Note: the PDK is modified. The flow below ran on ASAP7 with modified .lib files, in which the cells' delays, pin capacitances and power were randomly rescaled. The results are therefore not those of the original ASAP7. The other PDK files (.lef, .gds, wire RC) are unchanged.

[config.mk]
export PLATFORM = asap7
export DESIGN_NAME = fp32_div_normalize
export DESIGN_NICKNAME = d
export VERILOG_FILES = /design/src/rtl/fp32_div_normalize.sv
export SDC_FILE = /design/constraint.sdc
export NUM_CORES = 1
export LEC_CHECK = 0
export BUFFER_PORTS_ARGS = -buffer_cell BUFx2_ASAP7_75t_R
export CAP_MARGIN = 20
export CORE_UTILIZATION = 58
export CORNER = TC
export DETAILED_ROUTE_END_ITERATION = 16
export PLACE_DENSITY = 0.91
export SLEW_MARGIN = 20
export SYNTH_ARGS = -nofsm -noshare
export SYNTH_HDL_FRONTEND = slang
export SYNTH_SLANG_ARGS = --single-unit
export TC_NLDM_LIB_FILES = /design/modified/asap7sc7p5t_AO_RVT_TT_nldm_211120.lib /design/modified/asap7sc7p5t_INVBUF_RVT_TT_nldm_220122.lib /design/modified/asap7sc7p5t_OA_RVT_TT_nldm_211120.lib /design/modified/asap7sc7p5t_SIMPLE_RVT_TT_nldm_211120.lib /design/modified/asap7sc7p5t_SEQ_RVT_TT_nldm_220123.lib
[constraint.sdc]
# times in ps, capacitances in fF
create_clock -name clk_i -period 637 [get_ports clk_i]
set_input_delay 95.55 -clock clk_i [delete_from_list [all_inputs] [get_ports clk_i]]
set_output_delay 95.55 -clock clk_i [all_outputs]
set_load 1 [all_outputs]
[src/rtl/fp32_div_normalize.sv]
// Normalise/round/pack stage behind the iterative FP32 fraction divider.
// Optional macro FP_DIV_DENORM_EN enables gradual underflow; otherwise tiny results flush to zero.
module fp32_div_normalize #(
  parameter int BIAS = 127,
  parameter int QW   = 26
) (
  input  logic          clk_i,
  input  logic          rst_i,
  input  logic          in_valid_i,
  output logic          in_ready_o,
  input  logic          sign_i,
  input  logic [9:0]    exp_i,
  input  logic [QW-1:0] quot_i,
  input  logic          sticky_i,
  input  logic [1:0]    special_i,
  output logic          out_valid_o,
  input  logic          out_ready_i,
  output logic [31:0]   result_o,
  output logic [2:0]    flags_o
);

  localparam logic signed [9:0] EXP_INF = 10'(2*BIAS+1);

  typedef enum logic [2:0] {
    ST_IDLE,
    ST_NORM,
`ifdef FP_DIV_DENORM_EN
    ST_DENORM,
`endif
    ST_ROUND,
    ST_OUT
  } state_e;

  state_e             state_q, state_d;
  logic [QW-1:0]      m_q, m_d;
  logic signed [9:0]  e_q, e_d;
  logic               s_q, s_d;
  logic               st_q, st_d;
  logic               tiny_q, tiny_d;
  logic               out_valid_q, out_valid_d;
  logic [31:0]        res_q, res_d;
  logic [2:0]         flags_q, flags_d;

  logic               rnd_g, rnd_s, rnd_inc, rnd_inexact;
  logic [24:0]        rnd_sum;
  logic [23:0]        rnd_mant;
  logic signed [9:0]  rnd_e;
  logic [31:0]        rnd_res;
  logic [2:0]         rnd_flags;
`ifdef FP_DIV_DENORM_EN
  logic signed [9:0]  dn_e;
  logic [QW-1:0]      dn_m;
`endif

  assign in_ready_o  = (state_q == ST_IDLE);
  assign out_valid_o = out_valid_q;
  assign result_o    = res_q;
  assign flags_o     = flags_q;

  // Round-to-nearest-even on the top 24 bits; a mantissa carry renormalises to 1.0 and bumps e.
  always_comb begin
    rnd_g       = m_q[QW-25];
    rnd_s       = (|m_q[QW-26:0]) | st_q;
    rnd_inc     = rnd_g & (rnd_s | m_q[QW-24]);
    rnd_sum     = {1'b0, m_q[QW-1 -: 24]} + {24'h0, rnd_inc};
    rnd_mant    = rnd_sum[23:0];
    rnd_e       = e_q;
    rnd_inexact = rnd_g | rnd_s;
    if (rnd_sum[24]) begin
      rnd_mant = 24'h80_0000;
      rnd_e    = e_q + 10'sd1;
    end
    if (rnd_e >= EXP_INF) begin
      rnd_res   = {s_q, 8'hFF, 23'h0};
      rnd_flags = 3'b101;
    end else begin
      rnd_res   = {s_q, (rnd_mant[23] ? rnd_e[7:0] : 8'h00), rnd_mant[22:0]};
      rnd_flags = {1'b0, tiny_q & rnd_inexact, rnd_inexact};
    end
  end

  always_comb begin
    state_d     = state_q;
    m_d         = m_q;
    e_d         = e_q;
    s_d         = s_q;
    st_d        = st_q;
    tiny_d      = tiny_q;
    out_valid_d = out_valid_q;
    res_d       = res_q;
    flags_d     = flags_q;
`ifdef FP_DIV_DENORM_EN
    dn_e        = e_q + 10'sd1;
    dn_m        = m_q >> 1;
`endif
    unique case (state_q)
      ST_IDLE: begin
        if (in_valid_i) begin
          m_d    = quot_i;
          e_d    = $signed(exp_i);
          s_d    = sign_i;
          st_d   = sticky_i;
          tiny_d = 1'b0;
          if (special_i != 2'b00) begin
            flags_d     = 3'b000;
            out_valid_d = 1'b1;
            state_d     = ST_OUT;
            unique case (special_i)
              2'b01:   res_d = {sign_i, 31'h0};
              2'b10:   res_d = {sign_i, 8'hFF, 23'h0};
              default: res_d = 32'h7FC0_0000;
            endcase
          end else begin
            state_d = ST_NORM;
          end
        end
      end
      ST_NORM: begin
        if (m_q == '0) begin
          res_d       = {s_q, 31'h0};
          flags_d     = 3'b000;
          out_valid_d = 1'b1;
          state_d     = ST_OUT;
        end else if (!m_q[QW-1]) begin
          m_d = m_q << 1;
          e_d = e_q - 10'sd1;
        end else if (e_q < 10'sd1) begin
`ifdef FP_DIV_DENORM_EN
          tiny_d  = 1'b1;
          state_d = ST_DENORM;
`else
          res_d       = {s_q, 31'h0};
          flags_d     = 3'b011;
          out_valid_d = 1'b1;
          state_d     = ST_OUT;
`endif
        end else begin
          state_d = ST_ROUND;
        end
      end
`ifdef FP_DIV_DENORM_EN
      // One right shift per cycle; leave as soon as the shift lands on e==1 or the mantissa empties.
      ST_DENORM: begin
        m_d  = dn_m;
        st_d = st_q | m_q[0];
        e_d  = dn_e;
        if (dn_e >= 10'sd1 || dn_m == '0) state_d = ST_ROUND;
      end
`endif
      ST_ROUND: begin
        res_d       = rnd_res;
        flags_d     = rnd_flags;
        out_valid_d = 1'b1;
        state_d     = ST_OUT;
      end
      ST_OUT: begin
        if (out_ready_i) begin
          out_valid_d = 1'b0;
          state_d     = ST_IDLE;
        end
      end
      default: state_d = ST_IDLE;
    endcase
  end

  always_ff @(posedge clk_i) begin
    if (rst_i) begin
      state_q     <= ST_IDLE;
      m_q         <= '0;
      e_q         <= '0;
      s_q         <= 1'b0;
      st_q        <= 1'b0;
      tiny_q      <= 1'b0;
      out_valid_q <= 1'b0;
      res_q       <= '0;
      flags_q     <= '0;
    end else begin
      state_q     <= state_d;
      m_q         <= m_d;
      e_q         <= e_d;
      s_q         <= s_d;
      st_q        <= st_d;
      tiny_q      <= tiny_d;
      out_valid_q <= out_valid_d;
      res_q       <= res_d;
      flags_q     <= flags_d;
    end
  end

endmodule

[asap7_excerpts/config.mk]
# From asap7/config.mk (excerpt)
# A value set with ?= is a default, which the design's own settings replace.
export DONT_USE_CELLS          = *x1p*_ASAP7* *xp*_ASAP7*
export DONT_USE_CELLS          += SDF* ICG*
export IO_PLACER_H             ?= M4
export IO_PLACER_V             ?= M5
export PLACE_DENSITY ?= 0.60
export MIN_ROUTING_LAYER       ?= M2
export MIN_CLK_ROUTING_LAYER   ?= M4
export MAX_ROUTING_LAYER       ?= M7
[asap7_excerpts/tech.lef]
# From asap7/lef/asap7_tech_1x_201209.lef (excerpt)
LAYER M1
  TYPE ROUTING ;
  DIRECTION VERTICAL ;
  PITCH 0.036 ;
  WIDTH 0.018 ;
END M1
LAYER M2
  TYPE ROUTING ;
  DIRECTION HORIZONTAL ;
  WIDTH 0.018 ;
  PITCH 0.045 0.036 ;
END M2
LAYER M3
  TYPE ROUTING ;
  DIRECTION VERTICAL ;
  PITCH 0.036 ;
  WIDTH 0.018 ;
END M3
LAYER M4
  TYPE ROUTING ;
  DIRECTION HORIZONTAL ;
  PITCH 0.048 ;
  WIDTH 0.024 ;
END M4
LAYER M5
  TYPE ROUTING ;
  DIRECTION VERTICAL ;
  PITCH 0.048 ;
  WIDTH 0.024 ;
END M5
LAYER M6
  TYPE ROUTING ;
  DIRECTION HORIZONTAL ;
  PITCH 0.064 ;
  WIDTH 0.032 ;
END M6
LAYER M7
  TYPE ROUTING ;
  DIRECTION VERTICAL ;
  PITCH 0.064 ;
  WIDTH 0.032 ;
  TYPE ROUTING ;
  DIRECTION VERTICAL ;
END M7
# From asap7/lef/asap7sc7p5t_28_R_1x_220121a.lef (excerpt)
SITE asap7sc7p5t
  CLASS CORE ;
  SIZE 0.054 BY 0.270 ;
END asap7sc7p5t
[asap7_excerpts/setRC.tcl]
# From asap7/setRC.tcl (excerpt)
# kohm/um and fF/um, for estimates until the routed wires are extracted.
set_layer_rc -layer M2 -resistance 4.62311E-02 -capacitance 1.84542E-01
set_layer_rc -layer M3 -resistance 3.63251E-02 -capacitance 1.53955E-01
set_layer_rc -layer M4 -resistance 2.03083E-02 -capacitance 1.89434E-01
set_layer_rc -layer M5 -resistance 1.93005E-02 -capacitance 1.71593E-01
set_layer_rc -layer M6 -resistance 1.18619E-02 -capacitance 1.76146E-01
set_layer_rc -layer M7 -resistance 1.25311E-02 -capacitance 1.47030E-01
set_wire_rc -signal -resistance 3.23151E-02 -capacitance 1.73323E-01
set_wire_rc -clock -resistance 5.13971E-02 -capacitance 1.44549E-01
[asap7_excerpts/modified/cells.lib]
/* modified .lib: these are not the original PDK's values */
/* An excerpt, not the whole library; the values are the modified ones that the flow read. Cells:
   for some kinds of gate, the type with the most instances after synthesis of the first run. Some
   cells of the worst setup path after layout of the first run are included. Some of that path's
   arcs have their delay table, with only the index points near the path's slews and loads. Where
   several tables fit an arc's edges, the slowest sets its delay; tables that set no delay on this
   path are left out. The other tables are samples, cut to their first index points. Units and
   nominal conditions, the same in each file, are given once. Other cells, attributes and tables are
   omitted. */
/* /design/modified/asap7sc7p5t_AO_RVT_TT_nldm_211120.lib (modified) */
library (asap7sc7p5t_AO_RVT_TT_nldm_211120) {
  delay_model : table_lookup;
  capacitive_load_unit (1,ff);
  leakage_power_unit : "1pW";
  time_unit : "1ps";
  voltage_unit : "1V";
  nom_voltage : 0.7;
  lu_table_template (delay_template_7x7_x1) {
    variable_1 : input_net_transition;
    variable_2 : total_output_net_capacitance;
  }
  power_lut_template (power_template_7x7_x1) {
    variable_1 : input_transition_time;
    variable_2 : total_output_net_capacitance;
  }
  cell (AO21x1_ASAP7_75t_R) {
    area : 0.08748;
    leakage_power () {
      value : 63.0932;
    }
    pin (Y) {
      direction : output;
      function : "(A1 * A2) + (B)";
      internal_power () {
        related_pin : "B";
        when : "(!A1 * !A2)";
        rise_power (power_template_7x7_x1) {
          index_1 ("5, 10, 20");
          index_2 ("0.72, 1.44");
          values ( \
            "0.130383, 0.135613", \
            "0.125016, 0.129951", \
            "0.119758, 0.123917" \
          );
        }
      }
    }
    pin (A1) {
      direction : input;
      capacitance : 0.522663;
      rise_capacitance : 0.522663;
      fall_capacitance : 0.51463;
    }
    pin (A2) {
      direction : input;
      capacitance : 0.535819;
      rise_capacitance : 0.535819;
      fall_capacitance : 0.535433;
    }
    pin (B) {
      direction : input;
      capacitance : 0.536493;
      rise_capacitance : 0.530639;
      fall_capacitance : 0.536493;
    }
  }
  cell (AOI221x1_ASAP7_75t_R) {
    area : 0.20412;
    pin (Y) {
      direction : output;
      function : "(!A1 * !B1 * !C) + (!A1 * !B2 * !C) + (!A2 * !B1 * !C) + (!A2 * !B2 * !C)";
      timing () {
        related_pin : "B2";
        timing_sense : negative_unate;
        timing_type : combinational;
        when : "(A1 * !A2 * B1 * !C)";
        cell_rise (delay_template_7x7_x1) {
          index_1 ("40, 80");
          index_2 ("0.72, 1.44, 2.88");
          values ( \
            "26.8636, 33.1618, 44.3341", \
            "33.4698, 41.4675, 55.0011" \
          );
        }
      }
    }
    pin (A1) {
      direction : input;
      capacitance : 0.82934;
      rise_capacitance : 0.813636;
      fall_capacitance : 0.82934;
    }
    pin (A2) {
      direction : input;
      capacitance : 0.785334;
      rise_capacitance : 0.77718;
      fall_capacitance : 0.785334;
    }
    pin (B1) {
      direction : input;
      capacitance : 0.829042;
      rise_capacitance : 0.817347;
      fall_capacitance : 0.829042;
    }
    pin (B2) {
      direction : input;
      capacitance : 0.790639;
      rise_capacitance : 0.784806;
      fall_capacitance : 0.790639;
    }
    pin (C) {
      direction : input;
      capacitance : 0.817099;
      rise_capacitance : 0.817099;
      fall_capacitance : 0.816407;
    }
  }
}
/* /design/modified/asap7sc7p5t_INVBUF_RVT_TT_nldm_220122.lib (modified) */
library (asap7sc7p5t_INVBUF_RVT_TT_nldm_211120) {
  lu_table_template (delay_template_7x7_x1) {
    variable_1 : input_net_transition;
    variable_2 : total_output_net_capacitance;
  }
  power_lut_template (power_template_7x7_x1) {
    variable_1 : input_transition_time;
    variable_2 : total_output_net_capacitance;
  }
  cell (BUFx2_ASAP7_75t_R) {
    area : 0.0729;
    leakage_power () {
      value : 87.3126;
    }
    pin (Y) {
      direction : output;
      function : "A";
      timing () {
        related_pin : "A";
        timing_sense : positive_unate;
        timing_type : combinational;
        cell_rise (delay_template_7x7_x1) {
          index_1 ("5, 10, 20");
          index_2 ("1.44, 2.88, 5.76");
          values ( \
            "17.3105, 20.6996, 26.8069", \
            "19.1276, 22.4455, 28.6647", \
            "22.4298, 25.7702, 31.8505" \
          );
        }
      }
      internal_power () {
        related_pin : "A";
        rise_power (power_template_7x7_x1) {
          index_1 ("5, 10, 20");
          index_2 ("1.44, 2.88");
          values ( \
            "0.205076, 0.214883", \
            "0.200775, 0.209767", \
            "0.191822, 0.197563" \
          );
        }
      }
    }
    pin (A) {
      direction : input;
      capacitance : 0.539622;
      rise_capacitance : 0.539622;
      fall_capacitance : 0.539572;
    }
  }
  cell (INVx1_ASAP7_75t_R) {
    area : 0.04374;
    leakage_power () {
      value : 27.1142;
    }
    pin (Y) {
      direction : output;
      function : "!A";
      timing () {
        related_pin : "A";
        timing_sense : negative_unate;
        timing_type : combinational;
        cell_rise (delay_template_7x7_x1) {
          index_1 ("5, 10");
          index_2 ("0.72, 1.44");
          values ( \
            "10.1535, 14.4666", \
            "12.7881, 17.0754" \
          );
        }
      }
    }
    pin (A) {
      direction : input;
      capacitance : 0.657124;
      rise_capacitance : 0.657124;
      fall_capacitance : 0.656826;
    }
  }
}
/* /design/modified/asap7sc7p5t_OA_RVT_TT_nldm_211120.lib (modified) */
library (asap7sc7p5t_OA_RVT_TT_nldm_211120) {
  lu_table_template (delay_template_7x7_x1) {
    variable_1 : input_net_transition;
    variable_2 : total_output_net_capacitance;
  }
  cell (OA211x2_ASAP7_75t_R) {
    area : 0.11664;
    leakage_power () {
      value : 104.574;
    }
    pin (Y) {
      direction : output;
      function : "(A1 * B * C) + (A2 * B * C)";
    }
    pin (A1) {
      direction : input;
      capacitance : 0.385593;
      rise_capacitance : 0.381667;
      fall_capacitance : 0.385593;
    }
    pin (A2) {
      direction : input;
      capacitance : 0.408357;
      rise_capacitance : 0.408154;
      fall_capacitance : 0.408357;
    }
    pin (B) {
      direction : input;
      capacitance : 0.311111;
      rise_capacitance : 0.311111;
      fall_capacitance : 0.306164;
    }
    pin (C) {
      direction : input;
      capacitance : 0.319519;
      rise_capacitance : 0.319519;
      fall_capacitance : 0.312726;
    }
  }
  cell (OA21x2_ASAP7_75t_R) {
    area : 0.10206;
    pin (Y) {
      direction : output;
      function : "(A1 * B) + (A2 * B)";
      timing () {
        related_pin : "A2";
        timing_sense : positive_unate;
        timing_type : combinational;
        cell_fall (delay_template_7x7_x1) {
          index_1 ("40, 80");
          index_2 ("1.44, 2.88, 5.76");
          values ( \
            "43.881, 48.3395, 55.7184", \
            "54.9492, 59.6822, 67.3206" \
          );
        }
      }
    }
    pin (A1) {
      direction : input;
      capacitance : 0.4382;
      rise_capacitance : 0.432245;
      fall_capacitance : 0.4382;
    }
    pin (A2) {
      direction : input;
      capacitance : 0.462064;
      rise_capacitance : 0.4613;
      fall_capacitance : 0.462064;
    }
    pin (B) {
      direction : input;
      capacitance : 0.452397;
      rise_capacitance : 0.452397;
      fall_capacitance : 0.446438;
    }
  }
}
/* /design/modified/asap7sc7p5t_SIMPLE_RVT_TT_nldm_211120.lib (modified) */
library (asap7sc7p5t_SIMPLE_RVT_TT_nldm_211120) {
  lu_table_template (delay_template_7x7_x1) {
    variable_1 : input_net_transition;
    variable_2 : total_output_net_capacitance;
  }
  cell (AND3x1_ASAP7_75t_R) {
    area : 0.08748;
    leakage_power () {
      value : 36.2736;
    }
    pin (Y) {
      direction : output;
      function : "(A * B * C)";
      timing () {
        related_pin : "A";
        timing_sense : positive_unate;
        timing_type : combinational;
        cell_rise (delay_template_7x7_x1) {
          index_1 ("5, 10, 20");
          index_2 ("0.72, 1.44");
          values ( \
            "31.5406, 36.9873", \
            "33.4066, 38.9213", \
            "37.5337, 42.89" \
          );
        }
      }
    }
    pin (A) {
      direction : input;
      capacitance : 0.566165;
      rise_capacitance : 0.565538;
      fall_capacitance : 0.566165;
    }
    pin (B) {
      direction : input;
      capacitance : 0.530894;
      rise_capacitance : 0.530894;
      fall_capacitance : 0.519457;
    }
    pin (C) {
      direction : input;
      capacitance : 0.530198;
      rise_capacitance : 0.530198;
      fall_capacitance : 0.517706;
    }
  }
  cell (NAND2x1_ASAP7_75t_R) {
    area : 0.08748;
    leakage_power () {
      value : 63.8648;
    }
    pin (Y) {
      direction : output;
      function : "(!A) + (!B)";
      timing () {
        related_pin : "A";
        timing_sense : negative_unate;
        timing_type : combinational;
        cell_rise (delay_template_7x7_x1) {
          index_1 ("5, 10, 20");
          index_2 ("0.72, 1.44");
          values ( \
            "9.33939, 12.0072", \
            "10.8833, 13.6386", \
            "14.1756, 16.879" \
          );
        }
      }
    }
    pin (A) {
      direction : input;
      capacitance : 0.762441;
      rise_capacitance : 0.762441;
      fall_capacitance : 0.734558;
    }
    pin (B) {
      direction : input;
      capacitance : 0.762555;
      rise_capacitance : 0.761409;
      fall_capacitance : 0.762555;
    }
  }
  cell (NOR2x1_ASAP7_75t_R) {
    area : 0.08748;
    leakage_power () {
      value : 56.6233;
    }
    pin (Y) {
      direction : output;
      function : "(!A * !B)";
      timing () {
        related_pin : "A";
        timing_sense : negative_unate;
        timing_type : combinational;
        cell_rise (delay_template_7x7_x1) {
          index_1 ("5, 10, 20");
          index_2 ("0.72, 1.44");
          values ( \
            "12.2499, 15.953", \
            "14.2345, 17.9669", \
            "17.3855, 21.5386" \
          );
        }
      }
    }
    pin (A) {
      direction : input;
      capacitance : 0.911238;
      rise_capacitance : 0.877006;
      fall_capacitance : 0.911238;
    }
    pin (B) {
      direction : input;
      capacitance : 0.925634;
      rise_capacitance : 0.925634;
      fall_capacitance : 0.923386;
    }
  }
  cell (OR2x2_ASAP7_75t_R) {
    area : 0.08748;
    leakage_power () {
      value : 64.58;
    }
    pin (Y) {
      direction : output;
      function : "(A) + (B)";
    }
    pin (A) {
      direction : input;
      capacitance : 0.374971;
      rise_capacitance : 0.366639;
      fall_capacitance : 0.374971;
    }
    pin (B) {
      direction : input;
      capacitance : 0.385365;
      rise_capacitance : 0.385365;
      fall_capacitance : 0.384474;
    }
  }
  cell (OR3x1_ASAP7_75t_R) {
    area : 0.08748;
    pin (Y) {
      direction : output;
      function : "(A) + (B) + (C)";
      timing () {
        related_pin : "C";
        timing_sense : positive_unate;
        timing_type : combinational;
        cell_fall (delay_template_7x7_x1) {
          index_1 ("20, 40");
          index_2 ("2.88, 5.76, 11.52");
          values ( \
            "55.7315, 69.837, 96.0521", \
            "60.8886, 74.9543, 101.224" \
          );
        }
      }
    }
    pin (A) {
      direction : input;
      capacitance : 0.437717;
      rise_capacitance : 0.437717;
      fall_capacitance : 0.436165;
    }
    pin (B) {
      direction : input;
      capacitance : 0.409266;
      rise_capacitance : 0.40089;
      fall_capacitance : 0.409266;
    }
    pin (C) {
      direction : input;
      capacitance : 0.409478;
      rise_capacitance : 0.40032;
      fall_capacitance : 0.409478;
    }
  }
  cell (XNOR2x2_ASAP7_75t_R) {
    area : 0.16038;
    leakage_power () {
      value : 125.365;
    }
    pin (Y) {
      direction : output;
      function : "(A * B) + (!A * !B)";
      timing () {
        related_pin : "A";
        timing_sense : positive_unate;
        timing_type : combinational;
        when : "B";
        cell_rise (delay_template_7x7_x1) {
          index_1 ("5, 10");
          index_2 ("1.44, 2.88");
          values ( \
            "22.5675, 26.3761", \
            "23.7574, 27.5655" \
          );
        }
      }
    }
    pin (A) {
      direction : input;
      capacitance : 0.924022;
      rise_capacitance : 0.919973;
      fall_capacitance : 0.924022;
    }
    pin (B) {
      direction : input;
      capacitance : 0.893331;
      rise_capacitance : 0.893331;
      fall_capacitance : 0.793982;
    }
  }
}
/* /design/modified/asap7sc7p5t_SEQ_RVT_TT_nldm_220123.lib (modified) */
library (asap7sc7p5t_SEQ_RVT_TT_nldm_220123) {
  lu_table_template (delay_template_7x7) {
    variable_1 : input_net_transition;
    variable_2 : total_output_net_capacitance;
  }
  power_lut_template (passive_power_template_7x1) {
    variable_1 : input_transition_time;
  }
  cell (DFFHQNx1_ASAP7_75t_R) {
    area : 0.2916;
    leakage_power () {
      value : 82.7053;
    }
    pin (QN) {
      direction : output;
      function : "IQN";
      timing () {
        related_pin : "CLK";
        timing_sense : non_unate;
        timing_type : rising_edge;
        cell_fall (delay_template_7x7) {
          index_1 ("10, 20, 40");
          index_2 ("2.88, 5.76");
          values ( \
            "56.4353, 67.9921", \
            "59.4775, 71.0372", \
            "64.7114, 76.273" \
          );
        }
      }
    }
    pin (CLK) {
      direction : input;
      capacitance : 0.360799;
      rise_capacitance : 0.360595;
      fall_capacitance : 0.360799;
      internal_power () {
        when : "(!D * !QN)";
        fall_power (passive_power_template_7x1) {
          index_1 ("5, 10, 20");
          values ( \
            "0.751726, 0.747231, 0.739503" \
          );
        }
      }
    }
    pin (D) {
      direction : input;
      capacitance : 0.424705;
      rise_capacitance : 0.424705;
      fall_capacitance : 0.422337;
    }
    ff (IQN,IQNN) {
      clocked_on : "CLK";
      next_state : "!D";
    }
  }
}
(results with the modified .lib)
; Word-level counts from Yosys, hierarchy flattened
; Cells that the tools add are included.
[totals]
latch_bits = 0
ff_bits = 77
mem_count = 0
mem_bits_ro = 0
output_inout_bits = 37
inputBits = 44
elab_cells = 82
ramBits = 0
[op_classes]
n_div = 0
n_addsub = 3
magnitude_cmp = 2
mul = 0
mux = 40
eq_ne = 12
n_shift = 0
bitwise_logic = 4
reduce_logical = 12
[ops]
columns = op, count
row1 = two-way mux 32 bit, 5
row2 = one-hot mux 32 bit (3 select lines), 1
row3 = two-way mux 26 bit, 3
row4 = one-hot mux 32 bit (2 select lines), 1
row5 = one-hot mux 26 bit (2 select lines), 1
row6 = two-way mux 10 bit, 4
row7 = two-way mux 31 bit, 1
row8 = two-way mux 3 bit, 10
row9 = logical NOT 26 bit, 1
row10 = adder 24 x 1 -> 25 bit, 1
row11 = two-way mux 24 bit, 1
row12 = one-hot mux 10 bit (2 select lines), 1
row13 = one-hot mux 3 bit (4 select lines), 1
row14 = adder 10 x 2 -> 10 bit (second input constant), 1
row15 = >= comparator 10 x 9 -> 1 bit (second input constant), 1
row16 = < comparator 10 x 2 -> 1 bit (second input constant), 1
row17 = subtractor 10 x 2 -> 10 bit (second input constant), 1
row18 = one-hot mux 3 bit (3 select lines), 1
row19 = two-way mux 8 bit, 1
row20 = inequality test 2 bit (second input constant), 4
row21 = two-way mux 1 bit, 7
row22 = equality test 3 x 2 -> 1 bit (second input constant), 2
row23 = inequality test 3 bit (second input constant), 2
row24 = AND reduction 3 bit, 2
row25 = other kinds (16), 19

; Depth between registers and ports, before layout
; Gate-level depths: netlist of the first run.
[depth]
ltp_word = 8
mapped_depth = 10
depth_no_buf = 7

; Worst setup path after synthesis of the first run
; Ideal clock, no wire load.
[synth_path]
path_type = register to register
start = register m_q[4]
end = register res_q[10] (netlist: result_o[10])
slack_ps = 140.9
t_required_ps = 629.0
t_arrival_ps = 488.1
setup_time_ps = 8.0
synth_period_minus_slack_ps = 496.1
n_path_buf = 3
path_stages_with_launch = 11
path_cell_list = DFFHQNx1 > OR5x1 > OR5x1 > OR3x1 > BUFx3 > OA21x2 > OR4x1 > BUFx3 > AOI21x1 > BUFx6f > OAI22x1
[synth_between]
elab_chain_cells = 5
elab_cells_between_ends = 11
cone_classes = add/sub (1) / order compare (1) / eq/ne (2) / mux (5) / reduce/logical (2)
[synth_lines]
columns = item, line
row1 = start: declaration, 35  ; logic [QW-1:0] m_q, m_d;
row2 = start signal: assignment, 179  ; m_q <= m_d;
row3 = adder 24 x 1 -> 25 bit, 65  ; rnd_sum = {1'b0, m_q[QW-1 -: 24]} + {24'h0, rnd_inc};
row4 = two-way mux 10 bit, 69  ; if (rnd_sum[24]) begin
row5 = >= comparator 10 x 9 -> 1 bit, 73  ; if (rnd_e >= EXP_INF) begin
row6 = two-way mux 31 bit, 73
row7 = one-hot mux 32 bit (3 select lines), 96  ; unique case (state_q)
row8 = end signal: assignment, 185  ; res_q <= res_d;
row9 = end: declaration, 41  ; logic [31:0] res_q, res_d;
; Parallel ways exist; a longest one is shown, timed or not.
; A chain may end at the register's enable or synchronous reset.

; Worst setup path in the final report of the first run
[layout_path]
start = register m_q[4]
end = register res_q[30] (netlist: result_o[30])
[layout_between]
elab_chain_cells = 5
elab_cells_between_ends = 12
cone_classes = add/sub (1) / order compare (1) / eq/ne (2) / mux (6) / reduce/logical (2)
[layout_lines]
columns = item, line
row1 = adder 24 x 1 -> 25 bit, 65
row2 = two-way mux 10 bit or two-way mux 24 bit (tied branches), 69
row3 = >= comparator 10 x 9 -> 1 bit or two-way mux 8 bit (tied branches), "73, 77"
row4 = two-way mux 31 bit, 73
row5 = one-hot mux 32 bit (3 select lines), 96
; Parallel ways exist; a longest one is shown, timed or not.

; The excerpt's cells in the synthesized netlist of the first run
[synth_cell_usage]
columns = cell_type, count, total_area_um2
row1 = DFFHQNx1, 76, 22.162
row2 = INVx1, 75, 3.280
row3 = BUFx2, 65, 4.738
row4 = AO21x1, 44, 3.849
row5 = AND3x1, 37, 3.237
row6 = OR2x2, 34, 2.974
row7 = OA211x2, 30, 3.499
row8 = OR3x1, 27, 2.362
row9 = OA21x2, 22, 2.245
row10 = NAND2x1, 19, 1.662
row11 = XNOR2x2, 17, 2.726
row12 = NOR2x1, 12, 1.050
row13 = AOI221x1, 8, 1.633
row14 = other types (18), 127, 14.944
row15 = all cells, 593, 70.363

; Cell delays on the worst setup path of the routed design of the first run
; Extracted parasitics: loads include the wires, and delays are computed at the effective capacitance, not at the whole load.
[layout_launch]
path_type = register to register
launch_clk_at_ps = 61.4
[layout_path_arcs]
columns = cell_type, arc, edge_in_out, input_wire_delay_ps, input_transition_ps, fanout, output_load_fF, cell_delay_ps
row1 = DFFHQNx1, CLK->QN, rise->fall, 0.0, 20.0, 5, 3.42, 61.6
row2 = OR5x1, D->Y, fall->fall, 0.1, 36.4, 5, 2.99, 86.2
row3 = OR5x1, E->Y, fall->fall, 0.3, 45.2, 2, 1.68, 79.5
row4 = OR3x1, C->Y, fall->fall, 0.2, 32.5, 7, 5.11, 69.6
row5 = OA21x2, A2->Y, fall->fall, 0.5, 59.2, 2, 1.64, 49.8
row6 = OR4x1, C->Y, fall->fall, 0.1, 17.1, 10, 7.02, 87.8
row7 = AO211x2, A1->Y, fall->fall, 0.5, 80.3, 10, 9.54, 64.1
row8 = AOI221x1, B2->Y, fall->rise, 1.7, 52.0, 1, 0.60, 27.7
[layout_path_end]
t_arrival_ps = 591.0
t_required_ps = 682.4
slack_ps = 91.4

(results with the modified .lib)
==> metrics.yaml, run 1 <==
hold_viol: 0
syn_avg_cell_area_um2: 0.119
status: "finished, final reports clean"
reg2reg_slack_ps: 91
grt_max_degree: 45
crit_start: "m_q[4]"
ctsHoldBuffers: 0
wl_per_cell_um: 1.94
power.leakage_uw: 0.0319
synth-seq-cells: 76
synth_top_cell_by_area: "DFFHQNx1"
overflow: 0
synth.distinct_cells: 31
vdd_ir_drop_max_uv: 3890
netlist_area_um2: 70.4
synth.most_common_cell: "DFFHQNx1"
grt_pass1_vias: 4833
final_layout_size_suffix_gt1_share_pct: 35.9
p_switching_uw: 213
finalWirelength_mm: 1.38
die_w_um: 13.0
relSlewSlack_pct: 45.6
num_vias: 5283
final_util_pct: 64.1
slew_viol_final: 0
fin_crit_sh_pct: 85.6
antenna_left: 0
clkPwrFrac_pct: 13.1
io_pins: 81
r2r-start: "m_q[4]"
cts_buffers: 9
grtUsageTotal_pct: 9.99
p_per_area_nw_per_um2: 8770
drt_pass1_iterations: 6
clk_pin_slew_ps: 20
drv_cap: 0
drc: 0
setup_viol: 0
combinationalPowerShare_pct: 42.0
place.port_buffers: 80
hold_path.class: "reg -> reg"
diodes: 0
critPathKind: "reg -> reg"
gp_congestion: 0.622
syn_nets: 637
ys.flop_type: "DFFHQNx1"
internal-power_uw: 452
cp.required_ps: 682
seq_power_share_pct: 44.8
rr_worst_depth: 7
yosys_warnings: 1
cts.path.max_buffers: 2
fmax_mhz: 1830
clock_latency_ps: 63
fin_skew_ps: 5.07
final_cells: 709
cts_resized: 0
netlist_top_cells_area: "DFFHQNx1, BUFx2, AO21x1"
synth_async_sr_flop_share_pct: 0
cts_setup_buffers: 0
rows: 40
tightestPinTransition_ps: 174
cts_tree: "done"
cp_max_fo: 10
r2r-end: "result_o[30]"
critPathArrivalTime_ps: 591
netlist_top_cells_count: "DFFHQNx1, INVx1, BUFx2"
dieArea_um2: 169
layout_min_cycle_time_ps: 546
hpwl_mm: 1.06
ys_seq_area_share_pct: 31.5
grt_pass1_wl_mm: 2.22
drt_iter0_drc: 200
start_kind: "register"
switching_share_pct: 32.1
htreeDepth: 3
tns_ps: 0
rsz0062_at_grt: "false"
synth_top_area_share_pct: 31.5
dieHeight_um: 13.0
cts_sinks: 76
crit_end: "result_o[30]"
initial_core_util_pct: 59.4
syn-instance-count: 593
coreArea_um2: 118
syn_to_final_growth_pct: 7.83
dpl.cell_count: 691
final_nets: 668
vias_per_cell: 7.45
root_buffer: "BUFx4"
endpoint_kind: "register"
==> critical path: stages, from the launching register on <==
cell,delay (ps)
DFFHQNx1,62
OR5x1,86
OR5x1,79
OR3x1,70
OA21x2,50
OR4x1,88
AO211x2,64
AOI221x1,28
==> placed cells by master (no fill, tap or decap), types with 22 or more instances in the layout <==
master	synthesis	layout
BUFx2	65	82
INVx1	75	77
DFFHQNx1	76	76
AO21x1	44	44
AND3x1	37	37
OR2x2	34	34
OA211x2	30	30
OR3x1	27	27
AOI21x1	22	22
OA21x2	22	22
==> how the worst min path moves through the flow <==
stage                             from      endpoint  slack, ps  cells after the start
after global placement     result_o[9]   result_o[9]         51                      1
after detailed placement   result_o[3]   result_o[3]         52                      1
after CTS                  result_o[3]   result_o[3]         52                      1
after floorplan           result_o[10]  result_o[10]         50                      1
after global routing       result_o[1]   result_o[1]         53                      1
final                      result_o[5]   result_o[5]         51                      1
==> cells by family after synthesis <==
family | synth area share (%)
and+or+nand+nor | 23.5
AOI/OAI and AO/OA | 28.7
buffers and inverters | 12.0
DFF | 31.5
xor gates and xnor gates | 4.33
==> sequential cells by signal, summed over array words and instances (netlist names) <==
name	flops
m_q	26
flags_o	3
state_q	2
st_q	1
result_o	32
s_q	1
e_q	10
out_valid_o	1
==> layer usage <==
layer	vias up	GRT usage, %	wire (um)
M7	-	0	0
M2	2760	23.8	514
M3	368	18.8	648
M5	0	3.53	51
M4	51	2.94	163
M6	0	0	0
M1	2104	-	-
==> power groups by stage <==
stage                     sequential (uW)  combinational, uW  clock, uW
after global placement                304                270          0
after floorplan                       293                266          0
after detailed placement              306                275          0
after CTS                             298                276       87.6
final                                 298                280       87.5
after global routing                  300                293       91.9
==> layout make-up <==
| cell class | instances | area (um2) |
|---|---|---|
| clock inverter | 4 | 0.204 |
| clock buffer | 12 | 1.39 |
| sequential | 76 | 22.2 |
| multi-input combinational | 373 | 39.8 |
| inverter | 75 | 3.28 |
| timing repair buffer | 89 | 6.74 |
| fill | 634 | 42.5 |
| tap | 80 | 2.33 |
==> through the flow <==
stage	total power [uW]	hold slack, ps	worst slack [ps]	cell area (um2)
detailed placement	580	51.5	104	74.0
CTS	661	51.5	97.6	75.6
global placement	575	51.2	113	74.0
global route	686	52.6	80.5	75.9
floorplan	559	49.5	141	70.4
finish	666	51.3	91.4	75.9
Note: power is estimated with default switching activity, not from simulation.
==> inputs of run 2 (changes only) <==
ABC_AREA = 1   (was not set)
CAP_MARGIN = not set   (was 20)
CORE_UTILIZATION = 59   (was 58)
(results with the modified .lib)
==> metrics.yaml, run 2 <==
syn_to_final_growth_pct: 7.75
vdd_ir_drop_max_uv: 2460
ys.flop_type: "DFFHQNx1"
final_common_cell: "NAND2x1"
rsz0062_at_grt: "false"
synth_compound_area_share_pct: 24.8
dieArea_um2: 191
slew_viol_final: 0
num_vias: 5828
cts_sinks: 76
cts_tree: "done"
endpoint_kind: "register"
cp_max_fo: 37
finalWirelength_mm: 1.52
grt_pass1_wl_mm: 2.54
mostFrequentLayoutCells: "NAND2x1, INVx1, BUFx2"
synth-adder-area-share_pct: 0
cts_setup_buffers: 0
synthSimpleGateAreaFrac_pct: 32.5
final_util_pct: 65.1
syn_nets: 749
synth.distinct_cells: 29
die_w_um: 13.8
dieHeight_um: 13.8
diodes: 0
drt_iter0_drc: 53
synth_async_sr_flop_share_pct: 0
hpwl_mm: 1.19
netlist_top_cells_area: "DFFHQNx1, NAND2x1, OA21x2"
clk_pin_slew_ps: 22
fmax_mhz: 1930
root_buffer: "BUFx4"
synth_xor_area_share_pct: 4.86
ctsHoldBuffers: 0
initial_core_util_pct: 60.4
synth_comb_area_leader: "simple AND/OR/NAND/NOR gates"
hold_viol: 0
grt_max_degree: 43
coreArea_um2: 137
hold_path.class: "in -> reg"
final_layout_size_suffix_gt1_share_pct: 30.8
grtUsageTotal_pct: 9.96
layout_min_cycle_time_ps: 519
antenna_left: 0
rows: 43
wl_per_cell_um: 1.79
finalPower_uw: 726
place_area_um2: 87.3
critPathKind: "reg -> reg"
synth-seq-cells: 76
critPathArrivalTime_ps: 571
fin_skew_ps: 4.20
cts_resized: 0
vias_per_cell: 6.86
relSlewSlack_pct: 42.3
netlist_top_cells_count: "NAND2x1, INVx1, DFFHQNx1"
drv_cap: 0
gp_congestion: 0.545
drc: 0
start_kind: "register"
finalWorstSetupSlack_ps: 118
power.leakage_uw: 0.0394
synth_top_cell_by_area: "DFFHQNx1"
cp.required_ps: 688
tightestPinTransition_ps: 185
p_per_area_nw_per_um2: 8160
place.port_buffers: 80
drt_pass1_iterations: 3
grt_pass1_vias: 5497
synth.most_common_cell: "NAND2x1"
overflow: 0
syn-instance-count: 705
tns_ps: 0
cts_buffers: 9
yosys_warnings: 1
clock_latency_ps: 64
syn_avg_cell_area_um2: 0.117
dp_slack_ps: 127
netlist_area_um2: 82.6
largest_reg_flops: 32
fin_crit_sh_pct: 81.5
io_pins: 81
htreeDepth: 3
ys_seq_area_share_pct: 26.8
final_area_um2: 89.0
synth_top_area_share_pct: 26.8
final_nets: 803
setup_viol: 0
status: "finished, final reports clean"
cts.path.max_buffers: 2
==> run 2: changes by cell type after synthesis, sizes merged, moves of 21 or more <==
cell	change
NAND2	+118
NOR2	+26
OR2	-34
INV	+36
BUF	-27
OA211	-23
OR3	-21
XOR2	+23
NAND3	+33
OA21	+37
AOI21	+24
==> run 2: area by class of cell <==
| cell class | count | area, um2 |
|---|---|---|
| clock buffers | 11 | 1.36 |
| clock inverters | 4 | 0.262 |
| multi-input cells | 476 | 51.3 |
| well taps | 86 | 2.51 |
| fillers | 698 | 47.7 |
| repair buffers | 85 | 6.27 |
| inverters | 111 | 5.09 |
| flip-flops and latches | 76 | 22.2 |
==> run 2: worst paths after layout <==
kind / startpoint / endpoint / slack (ps) / cells past startpoint
max: state_q[0] / m_q[8] / 118 / 9
min: exp_i[9] / e_q[9] / 61 / 3
min reg2reg: result_o[22] / result_o[22] / 73 / 2
max reg2reg: state_q[0] / m_q[8] / 118 / 9
==> run 2: kinds of logic (layout without fill, tap and decap cells) <==
logic type	Yosys count	after routing
xor gates and xnor gates	25	25
buffers and inverters	153	211
AOI/OAI and AO/OA	194	194
DFF	76	76
and+or+nand+nor	257	257
==> run 2: per-layer routing <==
layer | part of all wire, % | vias to the layer above | routed length (um) | GRT usage, %
M5 | 3.4 | 0 | 52 | 3.31
M6 | 0 | 0 | 0 | 0
M1 | - | 2352 | - | -
M3 | 47 | 337 | 723 | 19.1
M4 | 10 | 50 | 155 | 2.16
M2 | 39 | 3089 | 593 | 24.0
M7 | 0 | - | 0 | 0
==> run 2: report_power, final <==
part           internal, uW  switching, uW
registers               262           34.9
clock network          47.5           43.5
logic                   149            189
==> run 2: worst max-delay path, stage by stage (launching register included) <==
cell and delay [ps]:
DFFHQNx1 59, INVx1 38, NAND2x2 69, AOI21x1 57
NAND2x2 29, NAND2x2 42, INVx2 80, BUFx3 50
OA21x2 40, OA21x2 27
==> run 2: metrics by stage <==
stage	cells	hold WS, ps
2_1_floorplan	705	69.0
3_3_place_gp	834	71.2
3_5_place_dp	834	72.9
4_1_cts	849	61.0
5_1_grt	849	57.5
6_report	849	60.8
==> inputs of run 3 (changes only) <==
ABC_AREA = 0   (was 1)
CORE_UTILIZATION = 53   (was 59)
PLACE_DENSITY = 0.88   (was 0.91)
clock period = 456 ps   (was 637 ps; I/O delays follow)
(results with the modified .lib)
==> metrics.yaml, run 3 (synthesis results as in run 1) <==
status: "finished with violations"
violations: "setup timing"
dieHeight_um: 13.5
p_per_area_nw_per_um2: 12100
layout_min_cycle_time_ps: 462
syn_to_final_growth_pct: 15.2
crit_start: "m_q[1]"
setup_viol: 20
cts_sinks: 76
cts.path.max_buffers: 2
vdd_ir_drop_max_uv: 3270
slew_viol_final: 0
power.leakage_uw: 0.0377
place.port_buffers: 80
die_w_um: 13.5
cts_buffers: 9
crit_top_cell: "OR4x1"
mostFrequentLayoutCells: "BUFx2, INVx1, DFFHQNx1"
finalWorstSetupSlack_ps: -6.25
tns_ps: -61.6
drv_cap: 0
m4_length_um: 194
hpwl_mm: 1.18
drt_iter0_drc: 150
relSlewSlack_pct: 41.7
critPathKind: "reg -> reg"
cp.required_ps: 513
diodes: 0
final_common_cell: "BUFx2"
coreArea_um2: 130
cp_max_fo: 6
m2_length_um: 547
antenna_left: 0
critPathArrivalTime_ps: 519
vias_per_cell: 7.43
final_layout_size_suffix_gt1_share_pct: 41.5
grt_pass1_wl_mm: 2.45
drc: 0
rsz0062_at_grt: "true"
grt_max_degree: 45
dieArea_um2: 183
tightestPinTransition_ps: 187
hold_viol: 0
cp_slowest_cell: "OR4x2"
fmax_mhz: 2160
max_stage_delay_ps: 82
ctsHoldBuffers: 0
endpoint_kind: "register"
gp_congestion: 0.607
start_kind: "register"
hp-start: "sticky_i"
rows: 42
clock_latency_ps: 63
fin_skew_ps: 4.63
wl_per_cell_um: 2.02
drt_pass1_iterations: 3
cts_tree: "done"
io_pins: 81
cp_top_family: "simple AND/OR/NAND/NOR gates"
htreeDepth: 3
overflow: 0
hold_path.class: "in -> reg"
fin_crit_sh_pct: 101
finalWirelength_mm: 1.55
grt_pass1_vias: 5169
dp_slack_ps: -13.2
critPathBufInv: 1
r2r-start: "m_q[1]"
largest_reg_flops: 32
grtUsageTotal_pct: 10.5
wl_m3_um: 767
initial_core_util_pct: 54.2
final_nets: 723
num_vias: 5706
root_buffer: "BUFx4"
clk_pin_slew_ps: 22
path_cells: "OR5x1 -> BUFx3 -> OR4x1 -> OA21x2 -> OR4x1 -> OR4x2 -> AO21x1 -> AO33x2"
==> run 3: cell count changes in the layout (fill, tap and decap cells not counted), sizes merged, moves of 33 or more <==
cell,before,now
BUF,96,158
OR2,0,34
OA21,59,22
NAND3,33,0
INV,115,76
NAND2,137,19
==> run 3: report_power, final <==
part	internal (uW)	switching [uW]	total, uW
clock network	61.5	55.2	117
registers	362	31.9	394
logic	245	225	470
==> run 3: path summary, 6_finish.rpt <==
kind	endpoint	slack, ps	depth (start not counted)
worst max-delay path	result_o[7]	-6	8
worst min-delay path	st_q	48	2
worst max register to register	result_o[7]	-6	8
worst min register to register	result_o[6]	51	1
==> run 3: area by class of cell <==
cell class | count | area (um2)
Clock inverter | 1 | 0.0437
Fill cell | 650 | 48.8
Clock buffer | 15 | 1.44
Inverter | 75 | 3.28
Tap cell | 84 | 2.45
Multi-Input combinational cell | 374 | 40.1
Sequential cell | 76 | 22.2
Timing Repair Buffer | 143 | 11.6
==> run 3: routing by layer <==
metal | vias up | part of all wire, % | track usage, %
M7 | - | 0 | 0
M6 | 0 | 0 | 0
M5 | 0 | 2.8 | 2.68
M4 | 54 | 13 | 3.29
M3 | 449 | 49 | 21.4
M2 | 2986 | 35 | 23.5
M1 | 2217 | - | -
==> run 3: worst reg2reg max path, stage delays in order, from the launching register on <==
cell	delay, ps
DFFHQNx1	52
OR5x1	69
BUFx3	24
OR4x1	56
OA21x2	39
OR4x1	45
OR4x2	82
AO21x1	41
AO33x2	48
==> run 3: timing repair <==
action                     4_1_cts  5_1_grt
setup endpoints to repair       17       32
cloned                           1        0
resized for setup                3        0
pin swaps                        7        8
setup buffers                    4        2
==> run 3: per-stage QoR <==
| stage | total power [uW] | utilization (%) | hold WS [ps] | cells | area, um2 |
|---|---|---|---|---|---|
| floorplan | 782 | - | 49.4 | 593 | 70.4 |
| global placement | 857 | 60.6 | 50.8 | 745 | 78.7 |
| detailed placement | 866 | 60.6 | 51.5 | 745 | 78.7 |
| CTS | 975 | 62.3 | 46.6 | 766 | 80.9 |
| global route | 1010 | 62.4 | 45.4 | 768 | 81.0 |
| finish | 981 | 62.4 | 47.9 | 768 | 81.0 |
